`src/rtl/board_led_shifter.sv`:
```
// Serialises WIDTH-bit LED frames into a 74HC595-style SIPO chain, LSB first,
// on a divided shift clock, then pulses the storage-register latch.
module board_led_shifter #(
  parameter int unsigned WIDTH   = 32,
  parameter int unsigned CLK_DIV = 64
) (
  input  logic             clk,
  input  logic             reset_n,
  input  logic [WIDTH-1:0] data_in,
  input  logic             data_valid,
  output logic             data_ready,
  output logic             frame_done,
  output logic             ser_out,
  output logic             sr_clk_out,
  output logic             latch_out,
  output logic             oe_n_out
);

  localparam int unsigned DIV_W = $clog2(CLK_DIV) + 1;
  localparam int unsigned BIT_W = $clog2(WIDTH) + 1;
  localparam logic [DIV_W-1:0] DIV_LAST = DIV_W'(CLK_DIV - 1);
  localparam logic [BIT_W-1:0] BIT_LAST = BIT_W'(WIDTH - 1);

  typedef enum logic [1:0] {IDLE, LOW, HIGH, LATCH} state_t;

  state_t           state;
  logic [WIDTH-1:0] shreg;
  logic [WIDTH-1:0] shreg_next;
  logic [DIV_W-1:0] div_cnt;
  logic [BIT_W-1:0] bit_cnt;
  logic             div_last;

  // Shifted copy kept separate so WIDTH=1 never indexes past the register.
  assign shreg_next = shreg >> 1;
  assign div_last   = (div_cnt == DIV_LAST);

  always_ff @(posedge clk or negedge reset_n) begin
    if (!reset_n) begin
      state      <= IDLE;
      shreg      <= '0;
      div_cnt    <= '0;
      bit_cnt    <= '0;
      data_ready <= 1'b0;
      frame_done <= 1'b0;
      ser_out    <= 1'b0;
      sr_clk_out <= 1'b0;
      latch_out  <= 1'b0;
      oe_n_out   <= 1'b1;
    end else begin
      frame_done <= 1'b0;
      case (state)
        IDLE: begin
          if (data_valid && data_ready) begin
            shreg      <= data_in;
            ser_out    <= data_in[0];
            bit_cnt    <= '0;
            div_cnt    <= '0;
            data_ready <= 1'b0;
            state      <= LOW;
          end else begin
            data_ready <= 1'b1;
          end
        end
        LOW: begin
          if (div_last) begin
            div_cnt    <= '0;
            sr_clk_out <= 1'b1;
            state      <= HIGH;
          end else begin
            div_cnt <= div_cnt + DIV_W'(1);
          end
        end
        HIGH: begin
          if (div_last) begin
            div_cnt    <= '0;
            sr_clk_out <= 1'b0;
            if (bit_cnt == BIT_LAST) begin
              latch_out <= 1'b1;
              state     <= LATCH;
            end else begin
              // Next bit presented on the falling edge: full half-period setup and hold.
              shreg   <= shreg_next;
              ser_out <= shreg_next[0];
              bit_cnt <= bit_cnt + BIT_W'(1);
              state   <= LOW;
            end
          end else begin
            div_cnt <= div_cnt + DIV_W'(1);
          end
        end
        LATCH: begin
          if (div_last) begin
            div_cnt    <= '0;
            latch_out  <= 1'b0;
            frame_done <= 1'b1;
            oe_n_out   <= 1'b0;
            data_ready <= 1'b1;
            state      <= IDLE;
          end else begin
            div_cnt <= div_cnt + DIV_W'(1);
          end
        end
        default: state <= IDLE;
      endcase
    end
  end

endmodule

```
`config.mk`:
```
export PLATFORM = asap7
export DESIGN_NAME = board_led_shifter
export DESIGN_NICKNAME = d
export VERILOG_FILES = /design/src/rtl/board_led_shifter.sv
export SDC_FILE = /design/constraint.sdc
export NUM_CORES = 1
export LEC_CHECK = 0
export BUFFER_PORTS_ARGS = -buffer_cell BUFx2_ASAP7_75t_R
export CORE_MARGIN = 1
export CORE_UTILIZATION = 50
export CORNER = BC
export CTS_BUF_LIST = BUFx16f_ASAP7_75t_R
export CTS_CLUSTER_SIZE = 12
export DETAILED_ROUTE_END_ITERATION = 7
export GPL_ROUTABILITY_DRIVEN = 0
export GPL_TIMING_DRIVEN = 0
export PLACE_DENSITY = 0.78
export SLEW_MARGIN = 25
export SYNTH_ARGS = -nofsm -noshare
export SYNTH_HDL_FRONTEND = slang
export SYNTH_SLANG_ARGS = --single-unit
```
`constraint.sdc`:
```
# times in ps, capacitances in fF
create_clock -name clk -period 250 [get_ports clk]
set_input_delay 25 -clock clk [delete_from_list [all_inputs] [get_ports clk]]
set_output_delay 25 -clock clk [all_outputs]
set_load 1 [all_outputs]
```
==> results.sh <==
export IMPL_clock_latency_ps=33
export IMPL_timing_rr_end="shreg[4]"
export IMPL_initial_utilization_pct=50.9
export IMPL_cts_hold_buf=0
export IMPL_clockPowerShare_pct=50.8
export IMPL_power_switching_w=0.000133
export IMPL_synth_area_leaders="DFFASRHQNx1, NAND2x1, AO21x1"
export IMPL_placementRows=33
export IMPL_m3_length_um=349
export IMPL_cp_num_buf_inv=2
export IMPL_crit_arrival_ps=248
export IMPL_synthAdderAreaFrac_pct=0
export IMPL_ant_nets=0
export IMPL_cp_required_ps=268
export IMPL_path_class="flip-flop to flip-flop"
export IMPL_dieArea_um2=121
export IMPL_min_to="shreg[31]"
export IMPL_htree_levels=2
export IMPL_seq_power_share_pct=43.1
export IMPL_fin_skew_ps=2.74
export IMPL_clkSinkCount=52
export IMPL_grt_pass1_wl_um=1210
export IMPL_dp_slack_ps=23.6
export IMPL_syn_area_um2=40.7
export IMPL_power_density_nw_per_um2=11800
export IMPL_wl_um=714
export IMPL_gr_total_overflow=0
export IMPL_fin_setup_tns_ps=0
export IMPL_vias=2807
export IMPL_p_int_w=0.000452
export IMPL_worstRegToRegCells=6
export IMPL_synth_top_area_cell="DFFASRHQNx1"
export IMPL_io_buffers=40
export IMPL_cts_buffers=5
export IMPL_ys_ff_latch=52
export IMPL_cts_tree="done"
export IMPL_synthDistinctLibCells=23
export IMPL_maxCapViolations=0
export IMPL_postCtsSetupRepairBufs=0
export IMPL_m4_usage_pct=2.23
export IMPL_diodes=0
export IMPL_synth_seq_area_share_pct=48.5
export IMPL_drive_above_1_share_pct=28.8
export IMPL_wl_m4_um=69
export IMPL_setup_viol=0
export IMPL_slowest_delay_ps=54
export IMPL_crit_cells=6
export IMPL_netSwitchingFraction_pct=22.7
export IMPL_cts_root_buf="BUFx16f"
export IMPL_min_delay_start="data_in[31]"
export IMPL_yosysTopAreaCellShare_pct=48.5
export IMPL_synth_warnings=1
export IMPL_worstPathCellList="OR5x1 > OA211x2 > OAI22x1 > BUFx3 > BUFx3 > OA21x2"
export IMPL_hp_class="primary input to flip-flop"
export IMPL_end_kind="flip-flop"
export IMPL_chipWidth_um=11.0
export IMPL_final_hold_viol_count=0
export IMPL_rsz0062_at_grt="no"
export IMPL_cpLargestDelayFamily="compound AO/OA/AOI/OAI gates"
export IMPL_total_power_w=0.000584
export IMPL_rrSetupSlack_ps=20
export IMPL_worstSetupStartpointType="flip-flop"
export IMPL_status="finished clean"
export IMPL_use_m2_pct=16.9
export IMPL_drc=0
export IMPL_clock_fmax_mhz=4350
export IMPL_slowest_stage="DFFASRHQNx1"
export IMPL_synth_most_common_cell="DFFASRHQNx1"
export IMPL_synth_comb_area_leader="simple AND/OR/NAND/NOR gates"
export IMPL_dr_first_iter_drc_count=96
export IMPL_whs_path_depth=2
export IMPL_cp_max_fo=10
export IMPL_viasPerCell=6.21
export IMPL_pwr_share_comb_pct=6.1
export IMPL_use_m3_pct=15.3
export IMPL_synthesis_instances=288
export IMPL_slew_viol_final=0
export IMPL_fin_crit_ps=230
export IMPL_core_area_um2=79.9
export IMPL_yosys_area_share_simple_pct=24.5
export IMPL_ys_top_cells_by_count="DFFASRHQNx1, NAND2x1, AO21x1"
export IMPL_syn_to_final_growth_pct=21.6
export IMPL_nNetsFinal=421
export IMPL_synthArstFlopShare_pct=100
export IMPL_top_usage_layer="M2"
export IMPL_synth_compound_area_share_pct=21.7
export IMPL_grt_pass1_vias=2770
export IMPL_path_common_cell="BUFx3"
export IMPL_grt_max_degree=53
export IMPL_die_y_um=11.0
export IMPL_ir_worst_vdd_mv=4.60
export IMPL_clk_pin_slew_ps=9
export IMPL_io_pins=41
export IMPL_min_period_over_period_pct=92.0
export IMPL_r2r_start="bit_cnt[1]"
export IMPL_synth_top_flop_cell="DFFASRHQNx1"
export IMPL_setup_ws_ps=20.1
export IMPL_synthXorXnorAreaFrac_pct=0.394
export IMPL_wl_m2_um=264
export IMPL_worst_pin_slew_ps=197
export IMPL_dp_hpwl_um=505
export IMPL_cts_buffer_depth=2
export IMPL_slew_headroom_pct=38.5
export IMPL_p_leak_nw=28.4
export IMPL_firstDrtPassIters=3
export IMPL_track_usage_pct=7.56
export IMPL_cts_resized=0
export IMPL_avgSynthCellArea_um2=0.141
export IMPL_wl_per_cell_um=1.58
final cells by class:
cell class	instances	area, um^2
clock buffer	5	1.60
multi-input combinational	201	18.9
clock inverter	2	0.102
sequential	52	19.7
tap	66	1.92
inverter	19	0.831
buffer	15	1.14
tie	52	2.27
timing repair buffer	40	2.92
fill	456	30.4
flip-flops by register name, indices dropped and copies added, names as in the netlist:
signal and flops:
shreg 32, div_cnt 7, bit_cnt 6, state 2, data_ready 1, frame_done 1
latch_out 1, oe_n_out 1, sr_clk_out 1
cell families after synthesis:
logic type                Yosys count
buffers and inverters              34
xor gates and xnor gates            1
AOI/OAI and AO/OA                  90
other                               1
DFF                                52
and+or+nand+nor                   110
stage by stage:
stage,util [%],hold WS (ps),cells,area (um^2)
finish,61.9,8.51,452,49.4
global route,61.9,7.90,452,49.4
CTS,61.9,7.77,452,49.4
detailed placement,59.8,37.8,445,47.7
global placement,59.8,36.7,445,47.7
floorplan,-,-0.792,339,42.9
how the worst max path moves through the flow:
stage / start / endpoint / slack, ps
5_1_grt: div_cnt[0] / shreg[10] / 13
6_report: bit_cnt[1] / shreg[4] / 20
3_5_place_dp: bit_cnt[1] / shreg[15] / 24
2_1_floorplan: bit_cnt[1] / shreg[0] / 39
4_1_cts: bit_cnt[1] / shreg[7] / 21
3_3_place_gp: bit_cnt[1] / shreg[15] / 24
power by group through the flow:
stage / registers (W) / clock network, W / logic [W]
final: 0.000252 / 0.000297 / 0.0000356
after CTS: 0.000252 / 0.000300 / 0.0000354
after global placement: 0.000257 / 0 / 0.0000353
after detailed placement: 0.000257 / 0 / 0.0000352
after floorplan: 0.000256 / 0 / 0.0000164
after global routing: 0.000252 / 0.000309 / 0.0000380
routing by layer:
layer	vias up	part of all wire (%)
M3	165	49
M7	-	0
M4	32	9.7
M5	0	4.3
M2	1513	37
M6	0	0
M1	1097	-
cell usage in the layout, fill, tap and decap left out, types with 2 or more instances in the layout:
| cell | count |
|---|---|
| BUFx16f | 5 |
| AND2x2 | 5 |
| NAND2x1 | 43 |
| OAI21x1 | 6 |
| BUFx2 | 52 |
| INVx1 | 20 |
| OR2x2 | 7 |
| BUFx3 | 3 |
| NOR2x1 | 33 |
| TIEHIx1 | 52 |
| DFFASRHQNx1 | 52 |
| AO21x1 | 42 |
| AOI21x1 | 3 |
| OR3x1 | 7 |
| AND3x1 | 8 |
| OA211x2 | 2 |
| OR4x1 | 4 |
| OA21x2 | 34 |
| OR5x1 | 2 |
(Power assumes the default switching activity.)
